==> src/rtl/dist_ram_wr_arbiter.sv <==
// dist_ram_wr_arbiter: round-robin arbiter for the write port of the register-file
// distributed RAM. NUM_REQ requesters use a valid/ready handshake per requester. The
// accepted address/data is registered and drives the RAM write port one cycle later.
// Optional feature: define DIST_RAM_ARB_LOCK_EN to add req_lock. With req_lock set,
// a requester keeps top priority across transfers so it can issue burst writes.
module dist_ram_wr_arbiter #(
    parameter int unsigned NUM_REQ       = 4,
    parameter int unsigned DATA_WIDTH    = 8,
    parameter int unsigned ADDRESS_WIDTH = 5,
    localparam int unsigned ID_WIDTH     = $clog2(NUM_REQ)
) (
    input  logic                             clk,
    input  logic                             reset,
    input  logic                             freeze,
    input  logic [NUM_REQ-1:0]               req_valid,
    output logic [NUM_REQ-1:0]               req_ready,
    input  logic [NUM_REQ*ADDRESS_WIDTH-1:0] req_addr,
    input  logic [NUM_REQ*DATA_WIDTH-1:0]    req_data,
    output logic                             ram_write_en,
    output logic [ADDRESS_WIDTH-1:0]         ram_in_addr,
    output logic [DATA_WIDTH-1:0]            ram_in,
    output logic [ID_WIDTH-1:0]              last_grant_id
`ifdef DIST_RAM_ARB_LOCK_EN
    ,
    input  logic [NUM_REQ-1:0]               req_lock
`endif
);

    logic [ADDRESS_WIDTH-1:0] addr_arr [NUM_REQ];
    logic [DATA_WIDTH-1:0]    data_arr [NUM_REQ];

    logic [ID_WIDTH-1:0]      ptr_q, ptr_d;
    logic                     wen_q, wen_d;
    logic [ADDRESS_WIDTH-1:0] addr_q, addr_d;
    logic [DATA_WIDTH-1:0]    data_q, data_d;
    logic [ID_WIDTH-1:0]      id_q, id_d;

    logic                     grant_found;
    logic [ID_WIDTH-1:0]      grant_id;
    logic                     xfer;
    int unsigned              cand;
    logic [ID_WIDTH-1:0]      cand_id;

    // Unpack the per-requester address and data buses.
    for (genvar g = 0; g < NUM_REQ; g++) begin : g_unpack
        assign addr_arr[g] = req_addr[g*ADDRESS_WIDTH +: ADDRESS_WIDTH];
        assign data_arr[g] = req_data[g*DATA_WIDTH +: DATA_WIDTH];
    end

    // Round-robin scan: first valid requester starting at ptr, wrapping modulo NUM_REQ.
    always_comb begin
        grant_found = 1'b0;
        grant_id    = '0;
        cand        = 0;
        cand_id     = '0;
        for (int unsigned k = 0; k < NUM_REQ; k++) begin
            cand    = (32'(ptr_q) + k) % NUM_REQ;
            cand_id = ID_WIDTH'(cand);
            if (!grant_found && req_valid[cand_id]) begin
                grant_found = 1'b1;
                grant_id    = cand_id;
            end
        end
    end

    // Handshake: at most one one-hot ready, suppressed by reset and freeze.
    always_comb begin
        xfer      = grant_found && !freeze && !reset;
        req_ready = '0;
        if (xfer) begin
            req_ready[grant_id] = 1'b1;
        end
    end

    // Next-state for the write-port registers and the round-robin pointer.
    always_comb begin
        wen_d  = xfer;
        addr_d = addr_q;
        data_d = data_q;
        id_d   = id_q;
        ptr_d  = ptr_q;
        if (xfer) begin
            addr_d = addr_arr[grant_id];
            data_d = data_arr[grant_id];
            id_d   = grant_id;
            if (grant_id == ID_WIDTH'(NUM_REQ - 1)) begin
                ptr_d = '0;
            end else begin
                ptr_d = grant_id + ID_WIDTH'(1);
            end
`ifdef DIST_RAM_ARB_LOCK_EN
            // Parking ptr on a locked winner keeps it first in the scan. If it later
            // drops valid, the same scan simply moves on to the next requester.
            if (req_lock[grant_id]) begin
                ptr_d = grant_id;
            end
`endif
        end
    end

    // State registers with synchronous reset; reset discards any pending capture.
    always_ff @(posedge clk) begin
        if (reset) begin
            ptr_q  <= '0;
            wen_q  <= 1'b0;
            addr_q <= '0;
            data_q <= '0;
            id_q   <= '0;
        end else begin
            ptr_q  <= ptr_d;
            wen_q  <= wen_d;
            addr_q <= addr_d;
            data_q <= data_d;
            id_q   <= id_d;
        end
    end

    assign ram_write_en  = wen_q;
    assign ram_in_addr   = addr_q;
    assign ram_in        = data_q;
    assign last_grant_id = id_q;

endmodule
==> config.mk <==
export PLATFORM = asap7
export DESIGN_NAME = dist_ram_wr_arbiter
export DESIGN_NICKNAME = d
export VERILOG_FILES = /design/src/rtl/dist_ram_wr_arbiter.sv
export SDC_FILE = /design/constraint.sdc
export NUM_CORES = 1
export LEC_CHECK = 0
export ABC_CLOCK_PERIOD_IN_PS = 325
export BUFFER_PORTS_ARGS = -buffer_cell BUFx2_ASAP7_75t_R
export CELL_PAD_IN_SITES_DETAIL_PLACEMENT = 0
export CELL_PAD_IN_SITES_GLOBAL_PLACEMENT = 1
export CORE_MARGIN = 3
export CORE_UTILIZATION = 35
export CORNER = TC
export DETAILED_ROUTE_END_ITERATION = 8
export PLACE_DENSITY_LB_ADDON = 0.08
export SLEW_MARGIN = 15
export SYNTH_ARGS = -nofsm -noshare
export SYNTH_HDL_FRONTEND = slang
export SYNTH_SLANG_ARGS = --single-unit
==> constraint.sdc <==
# times in ps, capacitances in fF
create_clock -name clk -period 325 [get_ports clk]
set_input_delay 16.25 -clock clk [delete_from_list [all_inputs] [get_ports clk]]
set_output_delay 16.25 -clock clk [all_outputs]
set_load 0.5 [all_outputs]
---- Word-level counts from Yosys, hierarchy flattened ----
Cells that the tools add are included.
cells by class
  multiplexer cells ....................... 26
  add/subtract/negate cells ............... 4
  reduce and logical (&&, ||, !) cells .... 11
  bitwise operators ....................... 1
  magnitude comparators ................... 7
  equality and inequality tests ........... 1
operator list
  kind                   count
  $bmux W8 S2            1
  $mux W8                2
  $lt A2 B3 Y1 const B   5
  $bmux W5 S2            1
  $mux W2                5
  $mux W5                2
  $mux W1                9
  $bmux W1 S2            4
  $logic_and A1 B1 Y1    6
  $logic_not A1 Y1       5
  $add A2 B1 Y2 const B  2
  $add A2 B2 Y2 const B  2
  $mux W4                1
  $ge A3 B3 Y1 const B   1
  $not A2 Y3             1
  $demux W1 S2           1
  $eq A2 B2 Y1 const B   1
  $ge A2 B1 Y1 const B   1
word-level totals
  output and inout port bits .............. 20
  register bits ........................... 18

---- Logic depth before layout (Yosys ltp) ----
Gate-level depths: netlist of run 1.
  depth in word-level cells ............... 17
  mapped depth ............................ 8
  depth with buffers taken out ............ 5

---- Worst setup path before layout of run 1 ----
Ideal clock, no wire load.
  path type ............................... reg-to-reg
  start ................................... register ptr_q[1]
  end ..................................... register data_q[7] (netlist: ram_in[7])
  required time ........................... 318.5 ps
  cell stages (with the launch flop) ...... 7
  arrival ................................. 255.3 ps
  buffers on the path ..................... 1
  library setup time ...................... 6.5 ps
  slack ................................... 63.2 ps
  path through ............................ DFFHQNx1 -> INVx1 -> AOI211x1 -> BUFx3 -> OA211x2 -> OA211x2 -> AO221x2
between the ends
  word-level cells in the longest chain between the ends .. 16
  elaborated cells between the ends (all ways) .. 31
  classes of those cells .................. add/sub (3); mux (19); bitwise (1); reduce/logical (8)
ends and longest elaborated chain
  item                                                                    RTL line  RTL
  start: declaration                                                      32        logic [ID_WIDTH-1:0] ptr_q, ptr_d;
  start signal: assignment                                                110       ptr_q <= ptr_d;
  parallel branches: the longest is 16 deep, another holds $add A2 B1 Y2  -
  end signal: assignment                                                  113       data_q <= data_d;
  end: declaration                                                        35        logic [DATA_WIDTH-1:0] data_q, data_d;
Parallel ways; which one is timed is not known. The select of a mux whose other input is x is not followed.
A chain may end at the register's enable or synchronous reset.

---- Worst setup path in the final report of run 1 ----
  start ................................... register ptr_q[1]
  end ..................................... output port req_ready[0]
between the ends
  word-level cells in the longest chain between the ends .. 17
  elaborated cells between the ends (all ways) .. 33
  classes of those cells .................. add/sub (3); order compare (2); mux (19); reduce/logical (9)
ends and longest elaborated chain
  item                                                                   RTL line  RTL
  parallel branches: the longest is 16 deep, another holds $lt A2 B3 Y1  -
  $mux W4 *                                                              70        if (xfer) begin
  end: declaration                                                       16        output logic [NUM_REQ-1:0] req_ready,
Mark *: on every way between the ends. The select of a mux whose other input is x is not followed.

==> flow_metrics.tcl, run 1 <==
set metrics [dict create \
    r2r_slack_ps 23 \
    worst-setup-path-type "flop to output pin" \
    dp_slack_ps 29.27 \
    crit_end "req_ready[0]" \
    reg2reg_to "ram_in_addr[0]$_SDFFE_PP0P_" \
    dieWidth_um 13.68 \
    coreArea_um2 55.51 \
    ys_warn_count 1 \
    p_leak_nw 23.36 \
    root_buffer "BUFx2" \
    hold_viol 0 \
    holdPathStages 3 \
    ir_drop_mv 2.285 \
    netlist.area_leader.share 0.2823 \
    n_antenna_cell 0 \
    cts_buffers 3 \
    wire_per_inst_um 2.525 \
    synth_area_leaders "OA211x2 28%, DFFHQNx1 25%, AO21x1 6.4%, AO221x1 6.4%, INVx1 4.7%" \
    syn2layout_area_growth_pct 33.24 \
    fillers 325 \
    grt_pass1_wl_um 1084 \
    synthesis.nets 227 \
    ff2ff_path_depth 5 \
    overflow 0 \
    worstPathArrival_ps 288 \
    grt_pass1_vias 1953 \
    clk_pin_slew_ps 32 \
    io_pins 79 \
    path_max_fanout 19 \
    cts_tree "done" \
    clkLatencyLatePin_ps 45 \
    drc 0 \
    fp.dieH_um 13.68 \
    rows 27 \
    synth_area_leader_cell "OA211x2" \
    regArea_um2 5.249 \
    fmax_mhz 3288 \
    cts_sinks 18 \
    setup_viol 0 \
    timing.hold.ws_ps 9.981 \
    rsz0062_at_grt "false" \
    syn_area_um2 20.66 \
    initial_core_util 0.3722 \
    worst_slack_ps 20.85 \
    cp-end-kind "output pin" \
    grt_max_degree 29 \
    syn_inst 168 \
    final_util 0.4959 \
    grt_use_total 0.04592 \
    drt-initial-drc-count 139 \
    maxCapViolations 0 \
    required_ps 309 \
    clock_path_buffers 2 \
    gp_congestion 0.5409 \
    ys_seq_elements 18 \
    ant_nets 0 \
    powerDensity_nw_per_um2 8161 \
    tightest_slew_ps 94.62 \
    drt_pre_antenna_iters 4 \
    vias 2061 \
    drive_gt1_frac 0.6584 \
    die_area_um2 187.2 \
    port_buffers 78 \
    outcome "finished clean" \
    finalSetupTns_ps 0 \
    finalCritPeriodShare 0.9359 \
    dp_hpwl_um 611.7 \
    fin_nets 304 \
    fin_crit_ps 304.2 \
    multiInputGateArea_um2 12.71 \
    htree_levels 1 \
    routed_via_density 6.939 \
    async_reset_ff_frac 0 \
    maxSlewViolCount 0 \
    startpoint "ptr_q[1]$_SDFFE_PP0P_" \
    synthDistinctLibCells 27 \
    worstReg2RegStart "ptr_q[1]$_SDFFE_PP0P_" \
    synth-seq-area-share 0.2541 \
    avgSynthCellArea_um2 0.1230 \
    drt_wl_total_um 750 \
    ys.flop_type "DFFHQNx1" \
    max_slew_margin 0.7043 \
    hp-class "primary input to flop" \
    worstSetupStartpointType "flop" \
    finClkSkew_ps 2.711 \
]
[per-layer routing]
layer	vias up	routed length [um]	track usage
M1	798	-	-
M2	1048	247	0.08317
M3	159	289	0.07359
M4	56	93	0.02925
M5	0	120	0.04393
M6	0	0	0
M7	-	0	0
[worst min path at each step]
stage                             from                       endpoint  slack, ps
after floorplan                  reset  last_grant_id[1]$_SDFFE_PP0P_         12
after global placement           reset  last_grant_id[1]$_SDFFE_PP0P_         38
after detailed placement         reset  last_grant_id[1]$_SDFFE_PP0P_         39
after CTS                        reset  last_grant_id[1]$_SDFFE_PP0P_       0.07
after global routing      req_data[22]         ram_in[6]$_SDFFE_PP0P_          8
final                     req_data[20]         ram_in[4]$_SDFFE_PP0P_         10
[where the power goes]
group / leakage (nW) / internal (mW) / total [mW] / switching (mW)
Sequential: 4.06 / 0.0803 / 0.0846 / 0.00434
Clock: 0.205 / 0.00967 / 0.0299 / 0.0202
Combinational: 19.1 / 0.0613 / 0.110 / 0.0488
Total: 23.4 / 0.151 / 0.225 / 0.0734
[worst max-delay path, cell delays in order, from the launching register on]
cell,delay [ps]
DFFHQNx1,74
INVx1,30
AO21x1,24
AO211x2,54
AND3x1,37
BUFx2,19
[metrics by stage]
| step | total power, mW | cell area (um2) | cells |
|---|---|---|---|
| final | 0.2247 | 27.53 | 297 |
| after global routing | 0.2340 | 27.53 | 297 |
| after CTS | 0.2233 | 27.18 | 293 |
| after detailed placement | 0.1956 | 26.89 | 289 |
| after global placement | 0.1946 | 26.89 | 289 |
| after floorplan | 0.1684 | 20.66 | 168 |
[logic make-up after synthesis]
group / Yosys count / synth area share
AO/OA/AOI/OAI: 91 / 0.5314
XOR/XNOR: 1 / 0.007763
buffers and inverters: 42 / 0.1313
flip-flops: 18 / 0.2541
AND/OR/NAND/NOR: 16 / 0.07551
[what timing repair did]
item / CTS / global route
hold buffers: 1 / 1
setup buffers: 0 / 3
gates resized for setup: 0 / 1
endpoints found under the setup margin: 0 / 2
endpoints found under the hold margin: 2 / 1
[cell type report]
| type | instances | share of cell area |
|---|---|---|
| Timing Repair Buffer | 89 | 0.2405 |
| Inverter | 25 | 0.04184 |
| Tap cell | 54 | 0.05720 |
| Multi-Input combinational cell | 108 | 0.4619 |
| Sequential cell | 18 | 0.1907 |
| Clock buffer | 3 | 0.007945 |
[registers in the layout, indices dropped and copies added (netlist names)]
name	cells
ram_in_addr	5
ram_write_en	1
last_grant_id	2
ram_in	8
ptr_q	2
[Yosys cell counts (2+ instances only)]
master	n
OA211x2	50
INVx1	22
DFFHQNx1	18
AO21x1	15
AO221x1	9
BUFx2	9
AO221x2	5
BUFx3	4
AND3x1	3
AO22x1	3
BUFx6f	3
NOR2x1	3
OA21x2	3
AND2x2	2
AOI211x1	2
INVx2	2
NOR3x1	2
OAI21x1	2
OR2x2	2
OR3x1	2
[placed cells by master (no fill, tap or decap), types with 3 or more instances in the layout]
master    count
AO22x1        3
NOR2x1        3
INVx1        22
AO21x1       15
BUFx3         9
AO221x2       6
BUFx2        83
OA21x2        3
AO221x1       8
OA211x2      50
AND3x1        3
DFFHQNx1     18
(Power assumes the default switching activity.)
==> inputs of run 2 (changes only) <==
--- a/config.mk
+++ b/config.mk
@@ -14,6 +14,7 @@
 export CORNER = TC
 export DETAILED_ROUTE_END_ITERATION = 8
 export PLACE_DENSITY_LB_ADDON = 0.08
+export REMOVE_ABC_BUFFERS = 1
 export SLEW_MARGIN = 15
 export SYNTH_ARGS = -nofsm -noshare
 export SYNTH_HDL_FRONTEND = slang
==> run 2 against run 1 <==
Net effect:
- via count is 3.3% higher
- clock power is 2% higher
- largest cell class unchanged
- critical path type unchanged
- count of clock-buffer cells in the layout unchanged
- highest routed layer unchanged
- flip-flop and latch count did not move
- sequential power hardly changed
- largest power group unchanged
- first-iteration DRC count down 41%
- design area rose by 0.32%
- global-route usage hardly changed
==> flow_metrics.tcl, run 2 (synthesized netlist as in run 1, its figures left out) <==
set metrics [dict create \
    r2r_slack_ps 27 \
    fillers 316 \
    drive_gt1_frac 0.6598 \
    drt_wl_total_um 749 \
    port_buffers 78 \
    tightest_slew_ps 91.65 \
    path_max_fanout 12 \
    outcome "finished clean" \
    ir_drop_mv 1.798 \
    wire_per_inst_um 2.513 \
    clkLatencyLatePin_ps 46 \
    finClkSkew_ps 3.500 \
    powerDensity_nw_per_um2 8215 \
    worstPathArrival_ps 287 \
    wl_m3_um 291 \
    cts_tree "done" \
    fp.dieH_um 13.68 \
    clock_path_buffers 2 \
    dp_cells 290 \
    finalSetupTns_ps 0 \
    grt_max_degree 28 \
    cts_buffers 3 \
    cp-end-kind "output pin" \
    hp-start "req_data[22]" \
    coreArea_um2 55.51 \
    ff2ff_path_depth 5 \
    die_area_um2 187.2 \
    drt_pre_antenna_iters 6 \
    grt_pass1_wl_um 1102 \
    regArea_um2 5.249 \
    multiInputGateArea_um2 12.71 \
    cts_sinks 18 \
    setup_viol 0 \
    worstReg2RegStart "ptr_q[1]$_SDFFE_PP0P_" \
    startpoint "ptr_q[1]$_SDFFE_PP0P_" \
    drc 0 \
    drt-initial-drc-count 82 \
    fin_nets 305 \
    hp-class "primary input to flop" \
    maxCapViolations 0 \
    htree_levels 1 \
    crit_end "req_ready[1]" \
    rsz0062_at_grt "false" \
    clk_pin_slew_ps 33 \
    mostFrequentLayoutCell "BUFx2" \
    root_buffer "BUFx2" \
    overflow 0 \
    worstSetupStartpointType "flop" \
    most-common-layout-cells "83 x BUFx2, 50 x OA211x2, 22 x INVx1" \
    final_util 0.4975 \
    routed_via_density 7.141 \
    dieWidth_um 13.68 \
    rows 27 \
    wl_m2_um 244 \
    fin_crit_ps 303.7 \
    largest_register_ffs 8 \
    gp_congestion 0.5140 \
    syn2layout_area_growth_pct 33.66 \
    finalCritPeriodShare 0.9343 \
    n_antenna_cell 0 \
    p_leak_nw 23.49 \
    fmax_mhz 3293 \
    wl_m4_um 122 \
    vias 2128 \
    io_pins 79 \
    required_ps 309 \
    worst-setup-path-type "flop to output pin" \
    maxSlewViolCount 0 \
    fin_cells 298 \
    dp_hpwl_um 600.7 \
    ant_nets 0 \
    initial_core_util 0.3722 \
    reg2reg_to "ram_in_addr[2]$_SDFFE_PP0P_" \
    hold_viol 0 \
    max_slew_margin 0.7136 \
    grt_use_total 0.04606 \
    grt_pass1_vias 2038 \
]
run 2: cell count changes in the layout (fill, tap and decap cells not counted), sizes merged:
cell,change
BUF,+1
run 2: worst min path at each step:
stage	slack, ps	endpoint	cells after the start
2_1_floorplan	12	last_grant_id[1]$_SDFFE_PP0P_	1
3_3_place_gp	40	last_grant_id[1]$_SDFFE_PP0P_	2
3_5_place_dp	39	last_grant_id[1]$_SDFFE_PP0P_	2
4_1_cts	8	ram_in_addr[3]$_SDFFE_PP0P_	3
5_1_grt	8	ram_in[0]$_SDFFE_PP0P_	3
6_report	10	ram_in[6]$_SDFFE_PP0P_	3
run 2: cell type report:
type / instances / area share
inverters: 25 / 0.04171
well taps: 54 / 0.05702
clock buffers: 3 / 0.007920
flip-flops and latches: 18 / 0.1901
multi-input cells: 108 / 0.4604
repair buffers: 90 / 0.2429
run 2: metrics by stage:
step / worst slack [ps] / power (mW) / hold WS (ps) / cell area (um2)
after floorplan: 18.33 / 0.1585 / 11.94 / 19.10
after global placement: 39.20 / 0.1950 / 40.12 / 26.97
after detailed placement: 29.10 / 0.1960 / 39.31 / 26.97
after CTS: 1.834 / 0.2251 / 8.201 / 27.34
after global routing: 9.323 / 0.2360 / 8.040 / 27.61
final: 21.35 / 0.2268 / 9.938 / 27.61
run 2: timing repair:
action	in CTS	in global routing
hold endpoints to repair	2	0
hold buffers	2	0
setup buffers	0	3
endpoints found under the setup margin	0	2
gates resized for setup	0	1
run 2: where the power goes:
| group | internal (mW) | leakage (nW) | switching (mW) |
|---|---|---|---|
| Combinational | 0.0616 | 19.2 | 0.0502 |
| Sequential | 0.0803 | 4.06 | 0.00434 |
| Clock | 0.00968 | 0.205 | 0.0208 |
| Total | 0.151 | 23.5 | 0.0753 |
run 2: routing by layer:
metal  share of wire  global-route usage
M7                 0                   0
M2              0.33             0.08354
M4              0.16             0.03193
M3              0.39             0.07703
M6                 0                   0
M5              0.12             0.03703
run 2: worst max-delay path, cell delays in order (launching register included):
cell	delay [ps]
DFFHQNx1	76
INVx1	27
AOI211x1	26
BUFx3	33
OA21x2	32
AND3x1	26
BUFx2	19
==> inputs of run 3 (changes only) <==
--- a/config.mk
+++ b/config.mk
@@ -13,7 +13,7 @@
 export CORE_UTILIZATION = 35
 export CORNER = TC
 export DETAILED_ROUTE_END_ITERATION = 8
-export PLACE_DENSITY_LB_ADDON = 0.08
+export PLACE_DENSITY_LB_ADDON = 0.1
 export REMOVE_ABC_BUFFERS = 1
 export SLEW_MARGIN = 15
 export SYNTH_ARGS = -nofsm -noshare
==> run 3 against run 2 <==
Net effect:
- die area did not move
- combinational power barely moved
- sequential power barely moved
- first-iteration DRC count fell by 27%
- highest routed layer unchanged
==> flow_metrics.tcl, run 3 (synthesized netlist as in run 1, its figures left out) <==
set metrics [dict create \
    drive_gt1_frac 0.6529 \
    wl_m4_um 108 \
    path_max_fanout 19 \
    largest_register_ffs 8 \
    htree_levels 1 \
    gp_congestion 0.5200 \
    maxSlewViolCount 0 \
    port_buffers 78 \
    fin_nets 303 \
    rsz0062_at_grt "false" \
    die_area_um2 187.2 \
    p_sw_mw 0.07504 \
    finClkSkew_ps 3.622 \
    final_util 0.4941 \
    fin_area_um2 27.43 \
    io_pins 79 \
    clk_pin_slew_ps 34 \
    fin_crit_ps 308.0 \
    hold_end "ram_in[6]$_SDFFE_PP0P_" \
    drt_pre_antenna_iters 4 \
    most-common-layout-cells "83 x BUFx2, 50 x OA211x2, 22 x INVx1" \
    fmax_mhz 3247 \
    place_area_um2 26.89 \
    tightest_slew_ps 95.21 \
    rows 27 \
    worstPathArrival_ps 292 \
    drc 0 \
    worstReg2RegStart "ptr_q[1]$_SDFFE_PP0P_" \
    cts_buffers 3 \
    reg2reg_to "ram_in_addr[2]$_SDFFE_PP0P_" \
    powerDensity_nw_per_um2 8217 \
    cts_tree "done" \
    ff2ff_path_depth 5 \
    holdPathStages 3 \
    p_leak_nw 23.21 \
    maxCapViolations 0 \
    max_slew_margin 0.7025 \
    seq_power_share 0.375 \
    hp-start "req_data[22]" \
    vias 2113 \
    required_ps 309 \
    grt_use_total 0.04728 \
    multiInputGateArea_um2 12.70 \
    mostFrequentLayoutCell "BUFx2" \
    initial_core_util 0.3722 \
    wl_m3_um 302 \
    wire_per_inst_um 2.591 \
    cts_sinks 18 \
    dieWidth_um 13.68 \
    grt_max_degree 29 \
    drt-initial-drc-count 60 \
    regArea_um2 5.249 \
    p_total_mw 0.2253 \
    fillers 327 \
    hold_viol 0 \
    r2r_slack_ps 19 \
    outcome "finished clean" \
    fp.dieH_um 13.68 \
    clkLatencyLatePin_ps 46 \
    timing.hold.ws_ps 8.725 \
    clockPowerShare 0.137 \
    n_antenna_cell 0 \
    setup_viol 0 \
    root_buffer "BUFx2" \
    drt_wl_total_um 767 \
    dp_hpwl_um 611.3 \
    combPwrFrac 0.488 \
    cp-end-kind "output pin" \
    ir_drop_mv 1.725 \
    grt_pass1_wl_um 1115 \
    wl_m2_um 261 \
    ctsResizeCount 0 \
    switching_share 0.3330 \
    finalSetupTns_ps 0 \
    syn2layout_area_growth_pct 32.74 \
    worstSetupStartpointType "flop" \
    grt_pass1_vias 1945 \
    hp-class "primary input to flop" \
    intPower_mw 0.1503 \
    coreArea_um2 55.51 \
    worst-setup-path-type "flop to output pin" \
    ant_nets 0 \
    routed_via_density 7.139 \
    overflow 0 \
    clock_path_buffers 2 \
    finalCritPeriodShare 0.9478 \
]
==> run 3: worst max-delay path by stage <==
stage / start / slack [ps] / endpoint
final: ptr_q[1]$_SDFFE_PP0P_ / 17 / req_ready[1]
after global routing: ptr_q[1]$_SDFFE_PP0P_ / 2 / req_ready[1]
after CTS: ptr_q[0]$_SDFFE_PP0P_ / 5 / req_ready[3]
after detailed placement: ptr_q[1]$_SDFFE_PP0P_ / 27 / ram_in_addr[2]$_SDFFE_PP0P_
after global placement: ptr_q[1]$_SDFFE_PP0P_ / 34 / ram_in_addr[2]$_SDFFE_PP0P_
after floorplan: ptr_q[0]$_SDFFE_PP0P_ / 18 / ram_in[7]$_SDFFE_PP0P_
==> run 3: per-stage QoR <==
stage / setup slack (ps) / cells
final: 16.98 / 296
after global routing: 1.821 / 296
after CTS: 5.124 / 294
after detailed placement: 26.93 / 289
after global placement: 34.00 / 289
after floorplan: 18.33 / 151
==> run 3: what timing repair did <==
item | CTS | global route
hold buffers | 2 | 0
endpoints found under the hold margin | 2 | 0
setup buffers | 0 | 2
setup endpoints to repair | 0 | 2
==> run 3: cell type report <==
type | count | share of cell area
Clock buffer | 3 | 0.007974
Inverter | 25 | 0.04200
Multi-Input combinational cell | 108 | 0.4631
Sequential cell | 18 | 0.1914
Tap cell | 54 | 0.05742
Timing Repair Buffer | 88 | 0.2382
==> run 3: power by group through the flow <==
stage | sequential, mW | clock (mW) | combinational [mW]
2_1_floorplan | 0.0870 | 0 | 0.0715
3_3_place_gp | 0.0873 | 0 | 0.107
3_5_place_dp | 0.0875 | 0 | 0.108
4_1_cts | 0.0845 | 0.0312 | 0.109
5_1_grt | 0.0849 | 0.0332 | 0.117
6_report | 0.0845 | 0.0309 | 0.110
==> run 3: metal layers <==
| metal | vias up | GRT usage | share of wire |
|---|---|---|---|
| M5 | 0 | 0.03891 | 0.12 |
| M1 | 796 | - | - |
| M2 | 1121 | 0.08824 | 0.34 |
| M6 | 0 | 0 | 0 |
| M7 | - | 0 | 0 |
| M4 | 48 | 0.03028 | 0.14 |
| M3 | 148 | 0.07813 | 0.39 |
==> run 3: worst max-delay path: stages (launching register included) <==
cell and delay (ps):
DFFHQNx1 75, INVx1 30, AO21x1 25, AO211x2 55, AND3x1 36, BUFx2 19
